**config.mk**
```make
export PLATFORM = ihp-sg13g2
export DESIGN_NAME = hazard_scoreboard
export DESIGN_NICKNAME = d
export VERILOG_FILES = /design/src/rtl/hazard_pkg.sv /design/src/rtl/hazard_sb_entry.sv /design/src/rtl/hazard_scoreboard.sv
export SDC_FILE = /design/constraint.sdc
export NUM_CORES = 1
export LEC_CHECK = 0
export ABC_AREA = 1
export BUFFER_PORTS_ARGS = -buffer_cell sg13g2_buf_1
export CELL_PAD_IN_SITES_DETAIL_PLACEMENT = 1
export CELL_PAD_IN_SITES_GLOBAL_PLACEMENT = 1
export CORE_ASPECT_RATIO = 0.5
export CORE_MARGIN = 20
export CORE_UTILIZATION = 40
export CTS_CLUSTER_DIAMETER = 150
export DETAILED_ROUTE_END_ITERATION = 10
export PLACE_DENSITY = 0.7
export SLEW_MARGIN = 25
export SYNTH_ARGS = -nofsm -noshare
export SYNTH_HDL_FRONTEND = slang
export SYNTH_SLANG_ARGS = --single-unit
export TNS_END_PERCENT = 1
```
**constraint.sdc**
```tcl
create_clock -name clk_i -period 3.5 [get_ports clk_i]
set_input_delay 0.7 -clock clk_i [delete_from_list [all_inputs] [get_ports clk_i]]
set_output_delay 0.7 -clock clk_i [all_outputs]
set_load 0.05 [all_outputs]
```
**src/rtl/hazard_pkg.sv**
```systemverilog
// Shared definitions for the hazard scoreboard: producer kinds, forward-select
// encoding and default pipeline latencies.
package hazard_pkg;

    typedef enum logic [1:0] {
        KIND_ALU  = 2'd0,
        KIND_LOAD = 2'd1,
        KIND_MUL  = 2'd2,
        KIND_JUMP = 2'd3
    } kind_e;

    // Forward select: 0 reads the register file, value k picks bypass stage k.
    localparam int FWD_SEL_RF = 0;

    localparam int DEFAULT_FWD_DEPTH = 2;
    localparam int DEFAULT_LOAD_LAT  = 1;
    localparam int DEFAULT_MUL_LAT   = 3;

    function automatic int kind_latency(input kind_e kind, input int load_lat, input int mul_lat);
        case (kind)
            KIND_LOAD: return load_lat;
            KIND_MUL:  return mul_lat;
            default:   return 0;
        endcase
    endfunction

endpackage

```
**src/rtl/hazard_sb_entry.sv**
```systemverilog
// One scoreboard entry: latency countdown followed by an age walk through the
// bypass stages until the result has drained to the register file.
module hazard_sb_entry
    import hazard_pkg::*;
#(
    parameter int FWD_DEPTH = DEFAULT_FWD_DEPTH,
    parameter int LOAD_LAT  = DEFAULT_LOAD_LAT,
    parameter int MUL_LAT   = DEFAULT_MUL_LAT,
    parameter int CW        = 2,
    parameter int AW        = 2
) (
    input  logic          clk_i,
    input  logic          rst_i,
    input  logic          set_i,
    input  logic [1:0]    kind_i,
    output logic [CW-1:0] cnt_o,
    output logic [AW-1:0] age_o
);

    always_ff @(posedge clk_i or posedge rst_i) begin
        if (rst_i) begin
            cnt_o <= '0;
            age_o <= '0;
        end else if (set_i) begin
            // Newest writer wins: any older in-flight state is discarded.
            cnt_o <= CW'(kind_latency(kind_e'(kind_i), LOAD_LAT, MUL_LAT));
            age_o <= AW'(1);
        end else if (cnt_o != '0) begin
            cnt_o <= cnt_o - CW'(1);
        end else if (age_o != '0) begin
            age_o <= (age_o >= AW'(FWD_DEPTH)) ? '0 : age_o + AW'(1);
        end
    end

endmodule

```
**src/rtl/hazard_scoreboard.sv**
```systemverilog
// Register hazard scoreboard: stall and bypass-select generation for decode.
// Optional stall performance counter enabled by defining HAZARD_PERF_CNT_EN.
module hazard_scoreboard
    import hazard_pkg::*;
#(
    parameter int NREG      = 32,
    parameter int FWD_DEPTH = DEFAULT_FWD_DEPTH,
    parameter int LOAD_LAT  = DEFAULT_LOAD_LAT,
    parameter int MUL_LAT   = DEFAULT_MUL_LAT
) (
    input  logic                           clk_i,
    input  logic                           rst_i,
    input  logic                           issue_valid_i,
    input  logic [$clog2(NREG)-1:0]        issue_rs1_i,
    input  logic [$clog2(NREG)-1:0]        issue_rs2_i,
    input  logic                           issue_use_rs1_i,
    input  logic                           issue_use_rs2_i,
    input  logic [$clog2(NREG)-1:0]        issue_rd_i,
    input  logic                           issue_wr_i,
    input  logic [1:0]                     issue_kind_i,
    input  logic                           flush_i,
    output logic                           stall_o,
    output logic [$clog2(FWD_DEPTH+1)-1:0] fwd_rs1_sel_o,
    output logic [$clog2(FWD_DEPTH+1)-1:0] fwd_rs2_sel_o,
    output logic [NREG-1:0]                pending_o,
    output logic [31:0]                    perf_stall_cnt_o
);

    localparam int RW      = $clog2(NREG);
    localparam int SW      = $clog2(FWD_DEPTH + 1);
    localparam int MAX_LAT = (LOAD_LAT > MUL_LAT) ? LOAD_LAT : MUL_LAT;
    localparam int CW      = ($clog2(MAX_LAT + 1) < 1) ? 1 : $clog2(MAX_LAT + 1);

    logic [CW-1:0] cnt [NREG];
    logic [SW-1:0] age [NREG];
    logic          accept;
    logic          rs1_busy;
    logic          rs2_busy;

    // Handshake: decode holds an instruction while issue_valid_i=1; it is taken
    // on the rising edge where stall_o=0 and flush_i=0, otherwise it must stay put.
    assign accept = issue_valid_i && !stall_o && !flush_i;

    assign cnt[0]       = '0;
    assign age[0]       = '0;
    assign pending_o[0] = 1'b0;

    for (genvar r = 1; r < NREG; r++) begin : g_entry
        hazard_sb_entry #(
            .FWD_DEPTH (FWD_DEPTH),
            .LOAD_LAT  (LOAD_LAT),
            .MUL_LAT   (MUL_LAT),
            .CW        (CW),
            .AW        (SW)
        ) u_entry (
            .clk_i  (clk_i),
            .rst_i  (rst_i),
            .set_i  (accept && issue_wr_i && (issue_rd_i == RW'(r))),
            .kind_i (issue_kind_i),
            .cnt_o  (cnt[r]),
            .age_o  (age[r])
        );
        assign pending_o[r] = (age[r] != '0);
    end

    assign rs1_busy = issue_use_rs1_i && (issue_rs1_i != '0) && (cnt[issue_rs1_i] != '0);
    assign rs2_busy = issue_use_rs2_i && (issue_rs2_i != '0) && (cnt[issue_rs2_i] != '0);
    // A squash wins over a hazard: the held instruction simply disappears.
    assign stall_o  = issue_valid_i && !flush_i && (rs1_busy || rs2_busy);

    always_comb begin
        fwd_rs1_sel_o = SW'(FWD_SEL_RF);
        fwd_rs2_sel_o = SW'(FWD_SEL_RF);
        if ((issue_rs1_i != '0) && (cnt[issue_rs1_i] == '0)) begin
            fwd_rs1_sel_o = age[issue_rs1_i];
        end
        if ((issue_rs2_i != '0) && (cnt[issue_rs2_i] == '0)) begin
            fwd_rs2_sel_o = age[issue_rs2_i];
        end
    end

`ifdef HAZARD_PERF_CNT_EN
    logic [31:0] perf_q;

    always_ff @(posedge clk_i or posedge rst_i) begin
        if (rst_i) begin
            perf_q <= '0;
        end else if (stall_o) begin
            perf_q <= perf_q + 32'd1;
        end
    end

    assign perf_stall_cnt_o = perf_q;
`else
    assign perf_stall_cnt_o = '0;
`endif

endmodule
```
==> reports/results.txt, run 1 <==
The setup-violating endpoint count in the final report was 0. The run gives 420 as the iteration-0 DRC count of the detailed router. The largest single stage delay on the critical path is 0.25 ns. The HPWL after detailed placement is 31.0 mm. Summing over every cut layer, the via total after detailed routing is 7296.

In this run the standard cell core region covers 0.0324 sq mm. The number of hold buffers added after CTS was 0. After detailed routing, the average wire length per cell comes to 32.5 um. Summed over all layers, the global routing overflow is 0. Data on the critical path arrives at its endpoint at 2.30 ns.

The run finished, with violations left. Die height: 170 um. The cell with the largest stage delay on the worst path was nor2_1. Of all nets on the critical path, the largest fanout is 8. The logs give 0.538 ns for the worst setup timing slack at the placement stage and 44.8% for the fraction of the yosys area taken by sequential cells. Once layout is complete, the utilization of the core stands at 48.0%.

The class of the most critical setup path was input port to output pin. The critical path goes through buf_1, inv_1, nor2_1, buf_2, buf_4, nand2_1, nand4_1, nand2_1, a21oi_1, nand3_1, a21oi_1, buf_1. Between clock sinks in the finished design, the worst skew comes to 0.0115 ns. Broken down by cell family, the worst path's largest delay share belongs to buffers and inverters. TritonCTS built the clock tree.

The via count of the first global-routing pass came out at 7718. For this run, design rule violations remaining after detail routing come to 0. Setup repair after global routing left no endpoint under its margin. The final reports fail on max-fanout violations.

For this configuration, the core starts out at a cell density of 41.8%. The clock reaches the later pin of the worst-skew pair after 0.37 ns. Width of the chip: 300 um. The post-synthesis area per instance came out at 13.2 sq um. For this design the static power due to leakage is 1010 nW. The path class of the tightest hold or removal check is flop to flop.

The element type at the critical path end is an output pin. The final count of pins violating max slew was 0. Timing would allow up to 334 MHz. The via density per instance was 6.27.

The initial antenna violation count was 0. The tools report the root buffer selected by CTS as buf_8. Compared with the post-synthesis result, the final layout area differs by 14.8%.

The number of clock buffers added by TritonCTS is 49. The final-stage net count is 1186, and the total length of routed wires is 37.8 mm. Power spread over the standard cell area amounts to 260 mW/mm^2.

The synthesized netlist occupies a cell area of 0.0136 sq mm. In this run the tightest slew margin relative to its limit is 79.8%. The global routing usage summed across all routing layers was 9.89%. The reported max-cap violation count was 0. The distinct cell type count after synthesis came out at 28.

The critical path data required time was 2.80 ns. Across the VDD grid, the largest voltage drop is 11.3 mV. The tools report the type of origin of the critical path as an input port. The instance count along the most critical hold path was 2. Across all hold checks on the routed design, the worst slack comes to 0.294 ns.

Tap insertion was completed with 0 tapcells. The most used flip-flop cell after synthesis is dfrbpq_1. The number of cells on the worst reg-to-reg path was 14.

Once routing completed, OpenROAD measured the worst setup slack at 0.503 ns. The time the final worst path needs with I/O delays and setup is 3.00 ns. The number of placed I/O pins is 93.

The depth of the CTS H-tree is 5. Once the clock tree was built, the resizer swapped 0 gates to a different size. The final critical path takes up 85.6% of the cycle. The buffer count from post-CTS setup fixing was 0. The number of antenna repair diodes was 0. Counting every sink on the clock net gives 124. The total die area came out at 0.0511 sq mm. The number of endpoints with negative hold slack in the final report was 0.

The count of cell instances traversed by the critical path is 12, and the number of placement rows is 33. The count of mapped cells out of synthesis was 1027; the number of max-fanout violations in the final report was 1. The run gives 3 as the maximum number of buffers from clock root to sink. After clock tree synthesis, the clock-pin slew on the worst setup and hold paths is 0.02 ns.

Counting flops and latches in the post-synthesis netlist gives 124. The maximum number of pins on one net before global-route repair was 17; the slew at the pin with the worst max-slew slack was 0.507 ns. The total power was 4.05 mW. The first TritonRoute pass finished after 6 iterations. The number of port buffers was 59; the global placer's final weighted congestion was 0.560.

For the wire length of the first global-routing pass, the log shows 57.2 mm. The layout has 2335 filler cells. After routing, the total negative slack on setup checks comes to 0 ns.

The tools report the post-route antenna net violation count as 0. Of the cells placed in the final design, the portion with a size suffix greater than 1 is 8.08%. Number of buffers and inverters on the critical path: 5. The tools report the Yosys warning count as 1.
placed cells by master, fill, tap and decap left out:
master / count
a21o_1: 1
a21oi_1: 57
a221oi_1: 27
a22oi_1: 42
and2_1: 8
and3_1: 2
buf_1: 113
buf_16: 16
buf_2: 4
buf_4: 1
buf_8: 33
dfrbpq_1: 124
inv_1: 141
inv_2: 3
inv_4: 3
nand2_1: 212
nand2_2: 18
nand2b_1: 18
nand3_1: 113
nand4_1: 4
nor2_1: 96
nor2_2: 14
nor2b_1: 7
nor3_1: 7
nor3_2: 2
nor4_1: 3
o21ai_1: 61
tielo: 33
xor2_1: 1
report_power, final:
| part | total, mW | internal (mW) | switching (mW) |
|---|---|---|---|
| clock | 1.92 | 1.36 | 0.559 |
| sequential | 1.93 | 1.93 | 0.00294 |
| combinational | 0.206 | 0.0379 | 0.168 |
| total | 4.05 | 3.32 | 0.729 |
cells in the mapped netlist (4+ instances only):
cell	instances	area share [%]
a22oi_1	42	3.4
o21ai_1	61	4.1
buf_1	51	2.7
buf_8	5	0.87
a21oi_1	57	3.8
nand2_1	212	11
nand2b_1	18	1.2
nand4_1	4	0.32
inv_1	137	5.5
dfrbpq_1	124	45
buf_4	7	0.75
nor2_1	96	5.1
nor3_1	7	0.47
a221oi_1	27	2.9
nor2_2	14	1.1
and2_1	8	0.54
nand3_1	113	7.6
nor2b_1	7	0.47
nand2_2	18	1.4
layer usage:
layer	up-vias	GRT usage (%)	wire, um
Metal5	-	0	55
Metal4	10	0.257	923
Metal3	166	18.4	19300
Metal2	3418	21.2	17500
Metal1	3702	-	-
cells by family (layout without fill, tap and decap cells):
| logic type | Yosys count | after routing | synth area share, % |
|---|---|---|---|
| other | 1 | 33 | 0.0536 |
| flip-flops | 124 | 124 | 44.8 |
| buffers and inverters | 209 | 314 | 10.5 |
| AO/OA/AOI/OAI | 188 | 188 | 14.2 |
| AND/OR/NAND/NOR | 504 | 504 | 30.3 |
| XOR/XNOR | 1 | 1 | 0.107 |
metrics by stage:
stage / instance area (sq um) / std cells
after floorplan: 13800 / 1059
after global placement: 14000 / 1111
after detailed placement: 14000 / 1111
after CTS: 15600 / 1164
after global routing: 15600 / 1164
final: 15600 / 1164
worst min-delay path: cells and delay by family (launching register included):
family	cells	cell delay, ns
AND/OR/NAND/NOR	2	0.08
flip-flops	1	0.17
cell type report:
class	instances	area, sq um	share of cell area [%]
flip-flops and latches	124	6070	39.0
clock inverters	4	21.8	0.140
clock buffers	49	1500	9.66
repair buffers	118	871	5.60
multi-input cells	693	6050	38.9
tie cells	33	240	1.54
inverters	143	800	5.14
state kept, by name (all words and copies together) (netlist names):
name and cells:
g_entry.u_entry.cnt_o 62, g_entry.u_entry.age_o 62
path summary, 6_finish.rpt:
| check | startpoint | to | slack (ns) |
|---|---|---|---|
| worst max-delay path | issue_rs1_i[1] | stall_o | 0.50 |
| worst min-delay path | g_entry[3].u_entry.cnt_o[0]$_DFFE_PP0P_ | g_entry[3].u_entry.cnt_o[1]$_DFFE_PP0P_ | 0.29 |
| worst max register to register | g_entry[18].u_entry.cnt_o[1]$_DFFE_PP0P_ | g_entry[4].u_entry.cnt_o[0]$_DFFE_PP0P_ | 1.16 |
| worst min register to register | g_entry[3].u_entry.cnt_o[0]$_DFFE_PP0P_ | g_entry[3].u_entry.cnt_o[1]$_DFFE_PP0P_ | 0.29 |
| max in group asynchronous | rst_i | g_entry[13].u_entry.age_o[0]$_DFFE_PP0P_ | 2.04 |
| min in group asynchronous | rst_i | g_entry[1].u_entry.age_o[0]$_DFFE_PP0P_ | 0.63 |
Note: power is estimated with default switching activity, not from simulation.
==> run 2: changes to the inputs <==
Settings changed: CORE_UTILIZATION 40 to 46, PLACE_DENSITY 0.7 to 0.8.
==> reports/results.txt, run 2 (same netlist as run 1, synthesis figures left out) <==
For the leakage power summed over all cells, the log shows 753 nW. The finished layout holds 1169 standard cells, fillers aside. The number of max-fanout violations in the final report was 1.

At the pin with the least slew margin, the transition time is 0.492 ns. Clock tree synthesis inserted a total of 49 buffers. The clock arrives with 0.0112 ns of skew.

Leaving out fill and tap cells, the most frequent cell in the layout is nand2_1. The die height was 161 um. The run gives 7801 as the via count of the first global-routing pass. At the later pin of the worst-skew pair, clock insertion delay measures 0.37 ns. For the worst IR drop on VDD, the log shows 7.04 mV. The worst hold path belongs to the class flop to flop.

The via density per instance was 6.49. STA classifies the critical path endpoint as an output pin. The tool flagged a number of max-cap violations equal to 0. The number of detailed-route iterations in the first pass is 4. Cells with a size suffix above 1 make up 7.96% of the layout. For the final HPWL from detailed placement, the log shows 30.6 mm. For the TritonCTS sink count, the log shows 124. TritonCTS built the clock tree. The global routing usage summed across all routing layers is 11.1%. The root buffer cell chosen for the clock tree is buf_8. Data on the critical path arrives at its endpoint at 2.40 ns. The worst path in the final design needs a cycle of 3.10 ns, including I/O delays and setup. Setup violations remaining at the end of the flow were counted as 0. The smallest hold slack came out at 0.291 ns. Buffer count from post-CTS setup fixing: 0.

From synthesis to final layout, the design area changed by 15.1%. At the end of the flow the core is filled with cells to 54.9%. The total negative slack for setup checks was 0 ns. The number of buffers added to fix hold violations after cts was 0; the worst setup timing slack at the placement stage was 0.473 ns. The die covers 0.0456 sq mm. The number of placed I/O pins is 93, and the final non-filler cell area is 0.0156 sq mm. The iteration-0 DRC count of the detailed router is 430. The worst setup path is launched from an input port. The largest registers in the layout are g_entry.u_entry.age_o (62), g_entry.u_entry.cnt_o (62).

After layout, the worst setup slack is 0.398 ns. The number of gates resized after cts was 0. The starting density of the core came out at 47.7%.

The final reports fail on max-fanout violations. Dividing the final minimum period by the clock period gives 88.6%. The completed layout was analyzed and its total power is 4.06 mW.

Along the worst path, the maximum fanout reaches 7. The number of endpoints with negative hold slack in the final report is 0, and the total length of routed wires is 38.3 mm. The run gives 31 as the number of placement rows. The flow ran to the end, but the final reports show violations. Based on the critical path, the design can be clocked at up to 322 MHz. The number of antenna repair diodes came out at 0.

The class of the most critical setup path is input port to output pin. Once placement finished, the instance area stood at 0.0141 sq mm. Dividing the detail-routed wire length by the instance count gives 32.7 um. The core region is 0.0284 sq mm. The residual overflow from global routing is 0.

The run gives 3 as the maximum number of buffers from clock root to sink. The maximum number of pins on one net before global-route repair was 17; the depth of the CTS H-tree was 5. The final count of pins violating max slew came out at 0. The final layout contains 1191 nets.

After clock tree synthesis, the clock-pin slew on the worst setup and hold paths is 0.02 ns. In the routed design, unresolved DRC markers number 0. Across all layers, the routed design uses 7582 vias. Buffers placed on the I/O ports in this run total 59. In this run the remaining antenna-violating nets after routing total 0. The initial antenna violation count is 0. The run gives 0 as the tap cell count. Routability-driven placement finished with a final weighted congestion of 0.582. The width of the chip is 283 um, and the total placed cells including tap cells is 1116.

In this run the tightest slew margin relative to its limit is 80.4%. Setup repair after global routing left no endpoint under its margin. Power spread over the standard cell area amounts to 261 mW/mm^2.

The tools report the critical path data required time as 2.80 ns. The first global-routing pass estimated 57.8 mm of wire. The library cells used most frequently in the layout, excluding fill and tap cells, are nand2_1 (212), inv_1 (141), dfrbpq_1 (124), buf_1 (119), nand3_1 (113).
-- run 2: cell count changes in the layout (fill, tap and decap cells not counted), sizes merged --
| cell | previous run | this run |
|---|---|---|
| buf | 167 | 172 |
-- run 2: cell type report --
type                       instances  area (sq um)
fill                            2040         12800
timing repair buffer             123           900
sequential                       124          6070
tie                               33           240
multi-input combinational        693          6050
inverter                         143           800
clock inverter                     4          21.8
clock buffer                      49          1500
-- run 2: critical path, cell delays in order --
cell and delay, ns:
buf_1 0.12, inv_2 0.07, nor2_1 0.30, buf_1 0.25, buf_1 0.18, a221oi_1 0.13, a221oi_1 0.23, o21ai_1 0.10
a21oi_1 0.08, buf_1 0.23
-- run 2: per-layer routing --
| layer | global-route usage, % | wire [um] |
|---|---|---|
| Metal4 | 0.375 | 1660 |
| Metal5 | 0.135 | 247 |
| Metal3 | 19.1 | 18300 |
| Metal2 | 25.3 | 18000 |
-- run 2: power by group --
group | internal [mW] | switching [mW]
logic | 0.0388 | 0.170
registers | 1.92 | 0.00290
clock network | 1.36 | 0.571
-- run 2: worst paths after layout --
| kind | from | endpoint | slack, ns | depth (start not counted) |
|---|---|---|---|---|
| worst max-delay path | issue_rs2_i[0] | fwd_rs2_sel_o[0] | 0.40 | 10 |
| worst max register to register | g_entry[12].u_entry.cnt_o[1]$_DFFE_PP0P_ | g_entry[2].u_entry.cnt_o[0]$_DFFE_PP0P_ | 1.15 | 14 |
| worst min-delay path | g_entry[13].u_entry.cnt_o[0]$_DFFE_PP0P_ | g_entry[13].u_entry.cnt_o[1]$_DFFE_PP0P_ | 0.29 | 2 |
| min in group asynchronous | rst_i | g_entry[1].u_entry.cnt_o[1]$_DFFE_PP0P_ | 0.66 | 2 |
| max in group asynchronous | rst_i | g_entry[28].u_entry.age_o[1]$_DFFE_PP0P_ | 1.94 | 6 |
| worst min register to register | g_entry[13].u_entry.cnt_o[0]$_DFFE_PP0P_ | g_entry[13].u_entry.cnt_o[1]$_DFFE_PP0P_ | 0.29 | 2 |
==> run 3: changes to the inputs <==
Settings changed: ABC_AREA 1 to unset, CORE_UTILIZATION 46 to 49, GPL_TIMING_DRIVEN set to 0, PLACE_DENSITY 0.8 to 0.79.
==> reports/results.txt, run 3 <==
The flow ran to the end, but the final reports show violations. The checks that failed: max-fanout violations. The floorplan step set the die height to 160 um.

Combined flip-flop and latch cell area: 0.00607 sq mm. Sorting the synthesized cells by how often they occur yields dfrbpq_1 (124), mux2_1 (97), and2_1 (61), buf_1 (49). The path class of the lowest-slack min-delay path is flop to flop. At the pin with the least slew margin, the transition time is 0.409 ns. The tool flagged a number of max-cap violations equal to 0.

The detailed-route via count was 6046. The maximum number of pins on one net before global-route repair was 17. The final count of pins violating max slew came out at 0.

The arrival time reported for the critical path endpoint is 2.71 ns. The area growth from synthesis to final layout came out at 17.5%. Detailed routing placed a total of 904 um of wire on Metal4.

For this design the ratio of total power to cell area is 246 mW/mm^2. The area of combinational cells with multiple inputs was 0.00696 sq mm; the Metal2 routed wirelength after detailed routing was 17.9 mm. Across the placement rows, the number of tap cells is 0.

The complex-gate fraction of the synthesized area was 5.43%. The most used flip-flop cell after synthesis is dfrbpq_1. The logs give 124 for the TritonCTS sink count and 293 MHz for the maximum achievable frequency.

The tools report the number of buffers added by the clock tree synthesis step as 49. The die is 280 um wide. The xor and xnor fraction of the mapped netlist area works out to 0.103%. The number of max-fanout violations in the final report was 1. The synthesized design spends more area on one cell type than any other, namely dfrbpq_1. The depth of the CTS H-tree is 5, and the fraction of synthesized area in multiplexers is 24.5%. The tools report the initial antenna violation count as 0. The maximum fanout along the worst path works out to 8. Setup violations remaining at the end of the flow were counted as 0.

93 I/O pins were placed. The maximum clock skew at final layout came out at 0.00874 ns. Leaving out fill and tap cells, the most frequent cell in the layout is buf_1.

For this block, the initial DRC count from the detailed router was 370. The HPWL after detailed placement is 26.7 mm. The total negative slack for setup checks came out at 0 ns. For this design the static power due to leakage is 744 nW. After floorplanning, the core was sized to cover 0.0281 sq mm.

The die covers 0.0449 sq mm. The top cell types in the final layout, fill and taps aside, are buf_1 (142), dfrbpq_1 (124), mux2_1 (97), and2_1 (61). The post-synthesis register bit count was 124; the number of placement rows was 31. For this run, design rule violations remaining after detail routing come to 0. The number of antenna diodes in the final layout is 0. The time the final worst path needs with I/O delays and setup is 3.41 ns, and the number of detailed-route iterations in the first pass is 4.

For the worst IR drop on VDD, the log shows 3.21 mV. In the synthesized netlist, the number of instances is 749. Element type at the critical path end: an output pin. Fraction of the yosys area taken by sequential cells: 42.9%.

The run gives 1 as the Yosys warning count. Summing the areas of all and, or, nand and nor instances in the mapped netlist gives 19.1% of the synthesized area. At the later pin of the worst-skew pair, clock insertion delay measures 0.37 ns. Number of buffers added to fix hold violations after cts: 0.

The via count of the first global-routing pass is 6456, and the number of port buffers is 51. The post-synthesis area per instance was 18.9 sq um. The count of nets left with antenna violations once routing finished came out at 0. The largest registers in the layout are g_entry.u_entry.age_o (62), g_entry.u_entry.cnt_o (62). The clock passes through at most 3 buffers. Setup repair after global routing left no endpoint under its margin. The logs give 1732 for the number of fill cells and 0 for the residual overflow from global routing. In the detailed route, the total length drawn on Metal3 is 15.3 mm. In this run the biggest area consumer among cell types represents 42.9% of the synthesized area. Sorting the synthesized cells by area gives the leading types as dfrbpq_1 (43%), mux2_1 (12%), mux4_1 (12%).

The critical path data required time is 2.80 ns. The first global-routing pass estimated 51.1 mm of wire. Summed over all layers, the routed wires come to 34.5 mm. Headroom to the max-slew limit came out at 83.7%.

In this run, distinct cell masters in the synthesized netlist total 34. Average routed wire per standard cell: 37.0 um. The final-stage net count was 954. The number of endpoints with negative hold slack in the final report is 0, and the global routing usage summed across all routing layers is 10.1%. The proportion of layout cells with a drive suffix above 1 was 13.0%. The tools report the global placer's final weighted congestion as 0.516. After synthesis the cells add up to 0.0142 sq mm. The tools report the root buffer selected by CTS as buf_8. The clock-pin slew on the worst setup and hold paths works out to 0.02 ns. The buffer count from post-CTS setup fixing was 0; the final core utilization was 59.1%. Via density per instance: 6.49. In this run the top signal layer used is Metal5. The share of the clock period used by the worst path came out at 97.6%. The most common cell in the netlist is dfrbpq_1. The main combinational cell family by area after synthesis is multiplexers. The type of origin of the critical path was an input port. The starting density of the core is 50.3%. TritonCTS built the clock tree. The class of the most critical setup path was input port to output pin.
## run 3: changes by cell type after synthesis, sizes merged, moves of 23 or more
| cell | before | now |
|---|---|---|
| nand3 | 113 | 4 |
| mux2 | 0 | 97 |
| buf | 66 | 94 |
| a221oi | 27 | 4 |
| a22oi | 42 | 7 |
| inv | 143 | 32 |
| mux4 | 0 | 45 |
| and2 | 8 | 61 |
| nor2 | 110 | 50 |
| a21oi | 57 | 21 |
| or2 | 0 | 36 |
| nor2b | 7 | 43 |
| nand2 | 230 | 15 |
## run 3: worst paths after layout
check                           depth (start not counted)                                        to                                      from  slack (ns)
worst min-delay path                                    2  g_entry[11].u_entry.age_o[0]$_DFFE_PP0P_  g_entry[11].u_entry.age_o[0]$_DFFE_PP0P_        0.34
min in group asynchronous                               3  g_entry[23].u_entry.cnt_o[1]$_DFFE_PP0P_                                     rst_i        0.80
max in group asynchronous                               6   g_entry[6].u_entry.cnt_o[1]$_DFFE_PP0P_                                     rst_i        2.02
worst max-delay path                                   12                          fwd_rs2_sel_o[0]                            issue_rs2_i[1]        0.09
worst min register to register                          2  g_entry[11].u_entry.age_o[0]$_DFFE_PP0P_  g_entry[11].u_entry.age_o[0]$_DFFE_PP0P_        0.34
worst max register to register                          9   g_entry[4].u_entry.cnt_o[0]$_DFFE_PP0P_  g_entry[26].u_entry.cnt_o[1]$_DFFE_PP0P_        1.35
## run 3: what timing repair did
action                     4_1_cts  5_1_grt
setup endpoints to repair        3        3
gates resized for setup          3        2
pin swaps                        0        0
## run 3: logic make-up after synthesis
logic type,after synthesis
AOI/OAI and AO/OA,79
xor gates and xnor gates,1
buffers and inverters,126
DFF,124
muxes,142
other,1
and+or+nand+nor,276
## run 3: critical path, cell delays in order
cell and delay (ns):
buf_8 0.06, buf_8 0.07, buf_1 0.26, buf_8 0.16
buf_2 0.20, buf_1 0.21, buf_2 0.23, mux4_1 0.20
mux4_1 0.22, mux2_1 0.13, and2_1 0.09, buf_1 0.18
## run 3: cell type report
class	instances	share of cell area, %
repair buffers	98	4.33
tie cells	33	1.44
multi-input cells	498	41.8
clock inverters	4	0.131
inverters	32	1.07
clock buffers	49	9.04
flip-flops and latches	124	36.5
plain buffers	94	5.64
## run 3: through the flow
step	hold WS [ns]	cells	cell area (sq um)	setup WS [ns]	total power [mW]
5_1_grt	0.364	932	16600	0.0243	4.19
3_3_place_gp	0.325	832	14800	-0.370	2.19
3_5_place_dp	0.335	879	15100	-0.153	2.20
2_1_floorplan	0.295	781	14400	0.470	2.14
4_1_cts	0.342	932	16600	0.0486	4.10
6_report	0.340	932	16600	0.0851	4.09
## run 3: report_power, final
part	internal, mW	total (mW)	switching [mW]
Combinational	0.107	0.265	0.158
Clock	1.36	1.90	0.547
Sequential	1.92	1.93	0.00217
Total	3.39	4.09	0.707
## run 3: metal layers
| layer | vias to the layer above | track usage (%) |
|---|---|---|
| Metal3 | 142 | 16.8 |
| Metal1 | 3074 | - |
| Metal2 | 2809 | 24.0 |
| Metal4 | 21 | 0.172 |
| Metal5 | - | 0.0540 |
